**config.mk**
```make
export PLATFORM = asap7
export DESIGN_NAME = pulse_led_flasher
export DESIGN_NICKNAME = d
export VERILOG_FILES = /design/src/rtl/cube_input_pkg.sv /design/src/rtl/pulse_led_flasher.sv
export SDC_FILE = /design/constraint.sdc
export NUM_CORES = 1
export LEC_CHECK = 0
export ABC_AREA = 1
export ABC_CLOCK_PERIOD_IN_PS = 640
export BUFFER_PORTS_ARGS = -buffer_cell BUFx2_ASAP7_75t_R
export CAP_MARGIN = 20
export CORE_UTILIZATION = 50
export CORNER = TC
export CTS_CLUSTER_SIZE = 25
export DETAILED_ROUTE_END_ITERATION = 12
export GPL_TIMING_DRIVEN = 0
export MAX_ROUTING_LAYER = M5
export PLACE_DENSITY = 0.69
export RECOVER_POWER = 100
export SLEW_MARGIN = 30
export SYNTH_ARGS = -nofsm -noshare
export SYNTH_HDL_FRONTEND = slang
export SYNTH_SLANG_ARGS = --single-unit
```
**constraint.sdc**
```tcl
# times in ps, capacitances in fF
create_clock -name clk -period 640 [get_ports clk]
set_clock_uncertainty 10 [all_clocks]
set_input_delay 128 -clock clk [delete_from_list [all_inputs] [get_ports clk]]
set_output_delay 128 -clock clk [all_outputs]
set_load 2 [all_outputs]
```
**src/rtl/cube_input_pkg.sv**
```systemverilog
// Shared types and board timing defaults for the cube-state input front end.
package cube_input_pkg;

  typedef enum logic [1:0] {
    ST_IDLE = 2'd0,
    ST_ON   = 2'd1,
    ST_OFF  = 2'd2
  } flash_state_e;

  localparam int unsigned CLK_HZ       = 50_000_000;
  localparam int unsigned FLASH_ON_MS  = 100;
  localparam int unsigned FLASH_OFF_MS = 100;

  localparam int unsigned DEFAULT_ON_CYCLES  = (CLK_HZ / 1000) * FLASH_ON_MS;
  localparam int unsigned DEFAULT_OFF_CYCLES = (CLK_HZ / 1000) * FLASH_OFF_MS;
  localparam int unsigned DEFAULT_MAX_PENDING = 7;

  function automatic int unsigned max_u(input int unsigned a, input int unsigned b);
    return (a > b) ? a : b;
  endfunction

endpackage

```
**src/rtl/pulse_led_flasher.sv**
```systemverilog
// Stretches 1-cycle event pulses into visible LED flashes with a fixed OFF gap,
// queueing events that arrive mid-flash in a saturating counter.
module pulse_led_flasher
  import cube_input_pkg::*;
#(
  parameter int unsigned ON_CYCLES   = DEFAULT_ON_CYCLES,
  parameter int unsigned OFF_CYCLES  = DEFAULT_OFF_CYCLES,
  parameter int unsigned MAX_PENDING = DEFAULT_MAX_PENDING
) (
  input  logic                               clk,
  input  logic                               rst_n,
  input  logic                               pulse_in,
  output logic                               led,
  output logic                               busy,
  output logic [$clog2(MAX_PENDING+1)-1:0]   pending,
  output logic                               dropped
);

  localparam int unsigned PW     = $clog2(MAX_PENDING + 1);
  localparam int unsigned TW_RAW = $clog2(max_u(ON_CYCLES, OFF_CYCLES));
  localparam int unsigned TW     = (TW_RAW > 0) ? TW_RAW : 1;

  localparam logic [TW-1:0] ON_LOAD  = TW'(ON_CYCLES - 1);
  localparam logic [TW-1:0] OFF_LOAD = TW'(OFF_CYCLES - 1);
  localparam logic [PW-1:0] PEND_MAX = PW'(MAX_PENDING);

  flash_state_e  state_q, state_d;
  logic [TW-1:0] timer_q, timer_d;
  logic [PW-1:0] pending_q, pending_d;
  logic          led_q, led_d;
  logic          busy_q, busy_d;
  logic          dropped_q, dropped_d;
  logic          enqueue;

  always_comb begin
    state_d   = state_q;
    timer_d   = timer_q;
    pending_d = pending_q;
    led_d     = led_q;
    dropped_d = 1'b0;
    enqueue   = 1'b0;

    unique case (state_q)
      ST_IDLE: begin
        led_d = 1'b0;
        if (pulse_in) begin
          state_d = ST_ON;
          led_d   = 1'b1;
          timer_d = ON_LOAD;
        end
      end
      ST_ON: begin
        enqueue = pulse_in;
        if (timer_q == '0) begin
          state_d = ST_OFF;
          led_d   = 1'b0;
          timer_d = OFF_LOAD;
        end else begin
          led_d   = 1'b1;
          timer_d = timer_q - 1'b1;
        end
      end
      ST_OFF: begin
        led_d = 1'b0;
        if (timer_q != '0) begin
          enqueue = pulse_in;
          timer_d = timer_q - 1'b1;
        end else if ((pending_q != '0) || pulse_in) begin
          // Dequeue and a same-cycle pulse cancel out; this path never saturates.
          state_d   = ST_ON;
          led_d     = 1'b1;
          timer_d   = ON_LOAD;
          pending_d = pending_q + PW'(pulse_in) - 1'b1;
        end else begin
          state_d = ST_IDLE;
        end
      end
      default: begin
        state_d = ST_IDLE;
        led_d   = 1'b0;
        timer_d = '0;
      end
    endcase

    if (enqueue) begin
      if (pending_q < PEND_MAX) begin
        pending_d = pending_q + 1'b1;
      end else begin
        dropped_d = 1'b1;
      end
    end

    busy_d = (state_d != ST_IDLE);
  end

  always_ff @(posedge clk) begin
    if (!rst_n) begin
      state_q   <= ST_IDLE;
      timer_q   <= '0;
      pending_q <= '0;
      led_q     <= 1'b0;
      busy_q    <= 1'b0;
      dropped_q <= 1'b0;
    end else begin
      state_q   <= state_d;
      timer_q   <= timer_d;
      pending_q <= pending_d;
      led_q     <= led_d;
      busy_q    <= busy_d;
      dropped_q <= dropped_d;
    end
  end

  assign led     = led_q;
  assign busy    = busy_q;
  assign pending = pending_q;
  assign dropped = dropped_q;

endmodule

```
==> flow_summary.json, run 1 <==
{
  "status": "finished clean",
  "drt-vias-per-instance": 5.77,
  "cts_buffers": 5,
  "cts_hold_buf": 0,
  "die_x_um": 9.86,
  "synth_top_area_cell": "DFFHQNx1",
  "drtIter0Drc": 9,
  "start_util_pct": 52.2,
  "grt_pass1_wl_um": 794,
  "area_delta_synth_final_pct": 8.11,
  "vias": 1945,
  "avgRoutedWirePerCell_um": 1.34,
  "total_power_uw": 143,
  "min_from": "timer_q[9]",
  "synth_seq_area_share_pct": 29.2,
  "yosys_warnings": 1,
  "n_fill_cell": 351,
  "ctsResizeCount": 0,
  "synth_compound_area_share_pct": 21.8,
  "synth_fp_nets": 270,
  "min_to": "timer_q[9]",
  "hpwl_um": 344,
  "maxCapViolCount": 0,
  "rr_endpoint": "timer_q[11]",
  "fin_area_um2": 33.4,
  "wl_m4_um": 17,
  "finalCritPeriodShare_pct": 73.2,
  "cts_tree": "built",
  "endpoint_kind": "register",
  "synth_xor_area_share_pct": 4.67,
  "grt_use_total_pct": 8.06,
  "worstRegToRegCells": 10,
  "finalHoldViolCount": 0,
  "vdd_drop_max_mv": 1.04,
  "route.m3.wl_um": 214,
  "post-route-drc-count": 0,
  "synth_comb_area_leader": "simple AND/OR/NAND/NOR gates",
  "yosys.cell_types.count": 23,
  "wl_m2_um": 212,
  "synthAdderAreaFrac_pct": 0,
  "synth_top_flop_cell": "DFFHQNx1",
  "finalSetupViolations": 0,
  "ys_ff_latch": 31,
  "synth_most_common_cell": "NAND2x1",
  "slew_headroom_pct": 67.3,
  "grt-ovfl-total": 0,
  "dieArea_um2": 97.3,
  "syn_avg_cell_area_um2": 0.116,
  "synth_area_leaders": "DFFHQNx1 (29%), NAND2x1 (19%), AOI21x1 (12%), INVx1 (5.8%), NOR2x1 (5.7%)",
  "portBuffers": 7,
  "tightest_slew_ps": 105,
  "rows": 28,
  "clk_pin_slew_ps": 32,
  "cts_sinks": 31,
  "r2r-start": "timer_q[0]",
  "rsz0062_at_grt": "no",
  "ant_nets": 0,
  "path_class": "register to register",
  "seqCellArea_um2": 9.04,
  "maxSlewViolCount": 0,
  "h-tree-depth": 2,
  "min_period_ps": 468,
  "worstPathArrival_ps": 493,
  "fmax_ghz": 2.14,
  "netlist_instances": 267,
  "leakagePower_uw": 0.0264,
  "synth.cell_area_um2": 30.9,
  "core_um2": 59.2,
  "dpl_cell_area_um2": 33.1,
  "r2r_slack_ps": 172,
  "postRouteWirelength_um": 453,
  "cts_setup_buffers": 0,
  "ys_async_sr_fraction_pct": 0,
  "cp_data_required_time_ps": 665,
  "layout-drive-gt1-share_pct": 17.1,
  "grt_pass1_vias": 1855,
  "grt_max_degree": 11,
  "synth_top_area_share_pct": 29.2,
  "multi_input_area_um2": 19.2,
  "drt_first_pass_iters": 2,
  "power_density_nw_per_um2": 4280,
  "die_h_um": 9.86,
  "hold_path_class": "register to register",
  "path_max_fanout": 10,
  "routabilityCongestion": 0.547,
  "synth_top_cells_by_count": "NAND2x1 (68), INVx1 (41), AOI21x1 (31), DFFHQNx1 (31), NOR2x1 (20)",
  "start_kind": "register",
  "io_pins": 9,
  "setup-tns-final_ps": 0,
  "insertion_delay_ps": 52,
  "clk_path_buf_depth": 2,
  "n_antenna_cell": 0,
  "whs_ps": 65.9,
  "synth_simple_gate_area_share_pct": 36.2,
  "cts_root_buffer": "BUFx2",
  "hold_path_depth": 3,
  "final_nets": 284
}
worst max-delay path by stage:
| stage | depth (start not counted) | to | from |
|---|---|---|---|
| floorplan | 10 | timer_q[11] | timer_q[0] |
| global placement | 10 | timer_q[2] | timer_q[0] |
| detailed placement | 10 | timer_q[3] | timer_q[0] |
| CTS | 10 | timer_q[11] | timer_q[0] |
| global route | 10 | timer_q[11] | timer_q[0] |
| finish | 10 | timer_q[11] | timer_q[0] |
area by class of cell:
type | instances | area share [%]
plain buffers | 8 | 1.83
clock buffers | 7 | 2.05
inverters | 41 | 5.36
multi-input cells | 187 | 57.3
flip-flops and latches | 31 | 27.0
well taps | 56 | 4.88
repair buffers | 7 | 1.53
per-stage QoR:
step,instances,util [%],setup WS [ps]
floorplan,267,-,306
global placement,330,55.9,271
detailed placement,330,55.9,271
CTS,337,57.0,264
global route,337,56.5,151
finish,337,56.5,172
where the power goes:
| group | switching (uW) | total (uW) | leakage (uW) | internal, uW |
|---|---|---|---|---|
| sequential | 3.48 | 65.1 | 0.00695 | 61.6 |
| combinational | 25.4 | 40.9 | 0.0187 | 15.4 |
| clock | 19.8 | 37.1 | 0.000784 | 17.3 |
| total | 48.6 | 143 | 0.0264 | 94.3 |
sequential cells by signal, indices dropped and copies added (netlist names):
name and flops:
busy 1, timer_q 23, dropped 1, state_q 2, pending 3, led 1
cell usage in the layout, fill, tap and decap left out, drive strengths merged:
cell type  count
OR4            1
NAND2         70
AOI21         31
AND3           5
BUF           22
AO21          10
NAND3          4
AND2           9
NOR2          23
OR3            1
OA21           6
AND4           1
INV           41
AO22           1
OAI21         13
DFFHQN        31
XOR2           9
NOR3           3
critical path: stages, from the launching register on:
cell	delay [ps]
DFFHQNx1	67
NAND2x1	35
NOR2x2	23
NAND2x1	56
NOR2x1	65
NAND3x2	34
OAI21x1	31
NOR2x1	42
BUFx2	51
NAND2x1	17
AOI21x1	14
logic make-up after synthesis:
kind of cell,after synthesis
compound gates,61
buf+inv,49
simple gates,117
xor+xnor,9
flops,31
layer usage:
| layer | track usage, % | part of all wire (%) |
|---|---|---|
| M2 | 15.0 | 47 |
| M3 | 11.7 | 47 |
| M4 | 1.78 | 3.8 |
| M5 | 1.72 | 2.2 |
| M6 | - | 0 |
| M7 | - | 0 |
(Power assumes the default switching activity.)
==> inputs of run 2 (changes only) <==
ABC_CLOCK_PERIOD_IN_PS = 391   (was 640)
PLACE_DENSITY = 0.71   (was 0.69)
clock period = 391 ps   (was 640 ps; I/O delays follow)
==> run 2 against run 1 <==
Non-clock buffer count is the same. First-iteration DRC count grew 44%. Die area is the same. Combinational power grew 67%. Sequential power grew 64%. Maximum frequency grew 26%. Cell area grew 1.1%. Core utilization grew 0.64 points. Critical path depth is the same. Global-route usage is essentially flat. Clock power grew 74%. Clock-buffer cell count is the same. Largest cell class unchanged. Largest power group unchanged.
==> flow_summary.json, run 2 (synthesized netlist as in run 1, its figures left out) <==
{
  "start_kind": "register",
  "ant_nets": 0,
  "path_class": "register to register",
  "io_pins": 9,
  "cts_setup_buffers": 0,
  "final_common_cell": "NAND2x1",
  "pre_cts_ws_ps": 23.2,
  "clkPwrFrac_pct": 26.9,
  "fmax_ghz": 2.68,
  "n_antenna_cell": 0,
  "power.net_switching_uw": 83.4,
  "layout-drive-gt1-share_pct": 18.8,
  "slew_headroom_pct": 73.1,
  "crit_path_end": "timer_q[9]",
  "seqPwrFrac_pct": 44.5,
  "worstRegToRegCells": 10,
  "finalSetupViolations": 0,
  "setup-tns-final_ps": 0,
  "leakagePower_uw": 0.0269,
  "sw_frac_of_total_pct": 34.8,
  "drt_first_pass_iters": 4,
  "hold_path_class": "input port to register",
  "min_period_ps": 373,
  "cts_buffers": 5,
  "rsz0062_at_grt": "no",
  "final_nets": 284,
  "internal_power_uw": 156,
  "r2r_slack_ps": 18,
  "total_power_uw": 240,
  "grt_use_total_pct": 8.08,
  "r2r-start": "timer_q[0]",
  "tightest_slew_ps": 86.2,
  "dieArea_um2": 97.3,
  "cts_sinks": 31,
  "postRouteWirelength_um": 454,
  "avgRoutedWirePerCell_um": 1.34,
  "h-tree-depth": 2,
  "rr_endpoint": "timer_q[9]",
  "vdd_drop_max_mv": 1.77,
  "finalWorstSetupSlack_ps": 18.3,
  "clk_pin_slew_ps": 34,
  "rows": 28,
  "cts_hold_buf": 0,
  "seqCellArea_um2": 9.04,
  "hpwl_um": 339,
  "die_x_um": 9.86,
  "finalCoreUtilization_pct": 57.1,
  "insertion_delay_ps": 52,
  "drtIter0Drc": 13,
  "finalHoldViolCount": 0,
  "finalCritPeriodShare_pct": 95.3,
  "vias": 1955,
  "core_um2": 59.2,
  "post-route-drc-count": 0,
  "startpoint": "timer_q[0]",
  "path_max_fanout": 10,
  "grt_pass1_wl_um": 793,
  "cts_tree": "built",
  "top_register": "timer_q",
  "area_delta_synth_final_pct": 9.34,
  "multi_input_area_um2": 19.4,
  "ctsResizeCount": 0,
  "largest_register_ffs": 23,
  "grt_max_degree": 11,
  "routabilityCongestion": 0.558,
  "power_frac_comb_pct": 28.6,
  "worstPathArrival_ps": 399,
  "clk_path_buf_depth": 2,
  "maxCapViolCount": 0,
  "n_fill_cell": 350,
  "whs_ps": 41.9,
  "grt-ovfl-total": 0,
  "drt-vias-per-instance": 5.78,
  "die_h_um": 9.86,
  "cp_data_required_time_ps": 417,
  "status": "finished clean",
  "power_density_nw_per_um2": 7080,
  "start_util_pct": 52.2,
  "cts_root_buffer": "BUFx2",
  "maxSlewViolCount": 0,
  "layout_common_cells": "NAND2x1 (68), INVx1 (41), AOI21x1 (31), DFFHQNx1 (31), NOR2x1 (20)",
  "endpoint_kind": "register",
  "portBuffers": 7,
  "grt_pass1_vias": 1864
}
## run 2: power groups by stage
| stage | logic [uW] | registers, uW | clock network (uW) |
|---|---|---|---|
| after global routing | 72.4 | 107 | 68.6 |
| after CTS | 69.1 | 107 | 65.8 |
| after detailed placement | 68.9 | 111 | 0 |
| after floorplan | 62.6 | 110 | 0 |
| after global placement | 68.6 | 111 | 0 |
| final | 68.5 | 107 | 64.4 |
## run 2: routing by layer
| metal | routed length [um] | part of all wire [%] | global-route usage (%) | up-vias |
|---|---|---|---|---|
| M3 | 217 | 48 | 12.4 | 44 |
| M1 | - | - | - | 857 |
| M5 | 9 | 2.0 | 1.59 | 0 |
| M2 | 206 | 45 | 14.3 | 1042 |
| M4 | 20 | 4.4 | 1.90 | 12 |
| M6 | 0 | 0 | - | 0 |
| M7 | 0 | 0 | - | - |
## run 2: worst max-delay path, stage by stage (launching register included)
cell	delay [ps]
DFFHQNx1	71
NAND2x2	28
NOR2x2	21
NAND2x2	36
NOR2x2	37
NAND3x2	26
OAI21x1	32
NOR2x2	32
BUFx6f	31
NAND2x1	12
AOI21x1	13
## run 2: area by class of cell
cell class / count / area share [%]
Tap cell: 56 / 4.83
Clock buffer: 7 / 2.03
Multi-Input combinational cell: 187 / 57.4
Timing Repair Buffer: 7 / 1.51
Sequential cell: 31 / 26.7
Inverter: 41 / 5.30
Clock inverter: 1 / 0.216
Buffer: 8 / 2.03
## run 2: worst min-delay path by stage
stage | startpoint | endpoint | slack [ps] | depth (start not counted)
2_1_floorplan | timer_q[22] | timer_q[22] | 63 | 3
6_report | rst_n | dropped | 42 | 2
5_1_grt | rst_n | led | 40 | 2
3_3_place_gp | timer_q[22] | timer_q[22] | 66 | 3
3_5_place_dp | timer_q[22] | timer_q[22] | 66 | 3
4_1_cts | rst_n | dropped | 40 | 2
## run 2: stage by stage
| stage | instances | instance area [um2] |
|---|---|---|
| after detailed placement | 330 | 33.1 |
| after CTS | 338 | 33.8 |
| after global placement | 330 | 33.1 |
| after global routing | 338 | 33.8 |
| final | 338 | 33.8 |
| after floorplan | 267 | 30.9 |
==> inputs of run 3 (changes only) <==
ABC_AREA = not set   (was 1)
PLACE_DENSITY = 0.72   (was 0.71)
==> run 3 against run 2 <==
Global-route usage up 0.86 points. Maximum frequency rose by 1.8%. Die area decreased by 12%. Register-to-register slack better by 7 ps. Highest routed layer unchanged. Flip-flop and latch count unchanged. Critical endpoint is now timer_q[21]. Largest cell class unchanged. Critical path depth fell by 3. Clock-buffer cell count rose by 1. Sequential power is essentially flat.
==> flow_summary.json, run 3 <==
{
  "ys_async_sr_fraction_pct": 0,
  "route.m3.wl_um": 211,
  "rsz0062_at_grt": "no",
  "cts_setup_buffers": 0,
  "maxSlewViolCount": 0,
  "yosys.cell_types.count": 30,
  "layout-drive-gt1-share_pct": 38.2,
  "ant_nets": 0,
  "synth_top_area_share_pct": 34.2,
  "endpoint_kind": "register",
  "synth_area_leaders": "DFFHQNx1 (34%), OA21x2 (9.7%), AO21x1 (7.0%), AND2x2 (5.0%), AND3x1 (5.0%)",
  "power.net_switching_uw": 67.0,
  "setup-tns-final_ps": 0,
  "top_register": "timer_q",
  "finalHoldViolCount": 0,
  "placedCellCount": 272,
  "die_x_um": 9.27,
  "synth_comb_area_leader": "simple AND/OR/NAND/NOR gates",
  "multi_input_area_um2": 15.6,
  "seqPwrFrac_pct": 49.4,
  "synth_most_common_cell": "DFFHQNx1",
  "grt_pass1_wl_um": 756,
  "whs_ps": 43.4,
  "grt-ovfl-total": 0,
  "clkPwrFrac_pct": 25.9,
  "routabilityCongestion": 0.541,
  "start_kind": "register",
  "synth_top_flop_cell": "DFFHQNx1",
  "core_um2": 50.8,
  "drt-vias-per-instance": 6.51,
  "internal_power_uw": 153,
  "avgRoutedWirePerCell_um": 1.59,
  "synth_fp_nets": 215,
  "postRouteWirelength_um": 444,
  "io_pins": 9,
  "cp_data_required_time_ps": 420,
  "synth_xor_area_share_pct": 3.09,
  "power_frac_comb_pct": 24.6,
  "syn_avg_cell_area_um2": 0.125,
  "n_fill_cell": 306,
  "worstPathArrival_ps": 395,
  "power_density_nw_per_um2": 7570,
  "finalCritPeriodShare_pct": 93.6,
  "path_max_fanout": 10,
  "grt_max_degree": 11,
  "yosys_warnings": 1,
  "final_nets": 230,
  "n_antenna_cell": 0,
  "cts_buffers": 5,
  "synth_top_cells_by_count": "DFFHQNx1 (31), OA21x2 (25), AO21x1 (21), INVx1 (19)",
  "rows": 26,
  "ys_ff_latch": 31,
  "synth_top_area_cell": "DFFHQNx1",
  "insertion_delay_ps": 51,
  "vias": 1823,
  "synth_seq_area_share_pct": 34.2,
  "h-tree-depth": 2,
  "ctsResizeCount": 0,
  "leakagePower_uw": 0.0251,
  "synth_compound_area_share_pct": 27.1,
  "finalSetupViolations": 0,
  "min_period_ps": 366,
  "drtIter0Drc": 26,
  "clk_pin_slew_ps": 30,
  "vdd_drop_max_mv": 1.68,
  "die_h_um": 9.27,
  "drt_first_pass_iters": 2,
  "clk_path_buf_depth": 2,
  "layout_common_cells": "DFFHQNx1 (31), OA21x2 (25), AO21x1 (21)",
  "stdcell_count": 280,
  "wl_m4_um": 24,
  "status": "finished clean",
  "seqCellArea_um2": 9.04,
  "cts_root_buffer": "BUFx2",
  "slew_headroom_pct": 76.3,
  "synth_simple_gate_area_share_pct": 29.0,
  "hold_path_class": "input port to register",
  "wl_m2_um": 195,
  "path_class": "register to register",
  "final_common_cell": "DFFHQNx1",
  "post-route-drc-count": 0,
  "start_util_pct": 52.0,
  "cts_hold_buf": 0,
  "maxCapViolCount": 0,
  "synthAdderAreaFrac_pct": 0,
  "hpwl_um": 318,
  "cts_sinks": 31,
  "finalCoreUtilization_pct": 57.3,
  "grt_use_total_pct": 8.94,
  "grt_pass1_vias": 1659,
  "synth.cell_area_um2": 26.4,
  "dieArea_um2": 85.9,
  "area_delta_synth_final_pct": 10.3,
  "portBuffers": 8,
  "largest_register_ffs": 23,
  "fmax_ghz": 2.73,
  "sw_frac_of_total_pct": 30.4,
  "netlist_instances": 212,
  "tightest_slew_ps": 75.8,
  "cts_tree": "built"
}
==> run 3: kinds of logic (layout without fill, tap and decap cells) <==
logic type             Yosys count  count (layout)
AO/OA/AOI/OAI                   69              69
XOR/XNOR                         5               5
buffers and inverters           29              45
flip-flops                      31              31
AND/OR/NAND/NOR                 78              78
==> run 3: power groups by stage <==
stage	clock, uW	combinational [uW]	sequential, uW
finish	57.2	54.3	109
global route	60.7	57.1	110
CTS	57.8	54.6	109
detailed placement	0	54.4	113
global placement	0	54.1	113
floorplan	0	48.6	112
==> run 3: critical path, cell delays in order, from the launching register on <==
cell and delay, ps:
DFFHQNx1 73, AND5x2 60, NAND3x2 17, OR3x1 52, OA21x2 36, BUFx6f 23, AOI21x1 39, AND3x2 42
==> run 3: area by class of cell <==
class	instances	area share [%]
Inverter	20	3.05
Clock buffer	8	2.30
Tap cell	52	5.21
Timing Repair Buffer	8	2.00
Sequential cell	31	31.0
Multi-Input combinational cell	152	53.6
Buffer	9	2.80
==> run 3: per-layer routing <==
| layer | track usage, % | vias up | share of wire, % |
|---|---|---|---|
| M1 | - | 772 | - |
| M2 | 16.2 | 972 | 44 |
| M3 | 12.8 | 66 | 48 |
| M4 | 2.27 | 13 | 5.4 |
| M5 | 2.27 | 0 | 2.9 |
| M6 | - | 0 | 0 |
| M7 | - | - | 0 |
==> run 3: worst paths after layout <==
path | from | to | slack [ps] | cells after the start
max | timer_q[6] | timer_q[21] | 25 | 7
min | rst_n | busy | 43 | 2
max reg2reg | timer_q[6] | timer_q[21] | 25 | 7
min reg2reg | timer_q[7] | timer_q[7] | 61 | 2
==> run 3: through the flow <==
stage / total power, uW / setup WS, ps / cell area (um2)
6_report: 220 / 24.9 / 29.1
3_5_place_dp: 167 / 32.4 / 28.5
4_1_cts: 221 / 30.8 / 29.2
5_1_grt: 227 / 12.0 / 29.1
2_1_floorplan: 161 / 66.3 / 26.4
3_3_place_gp: 167 / 33.9 / 28.5
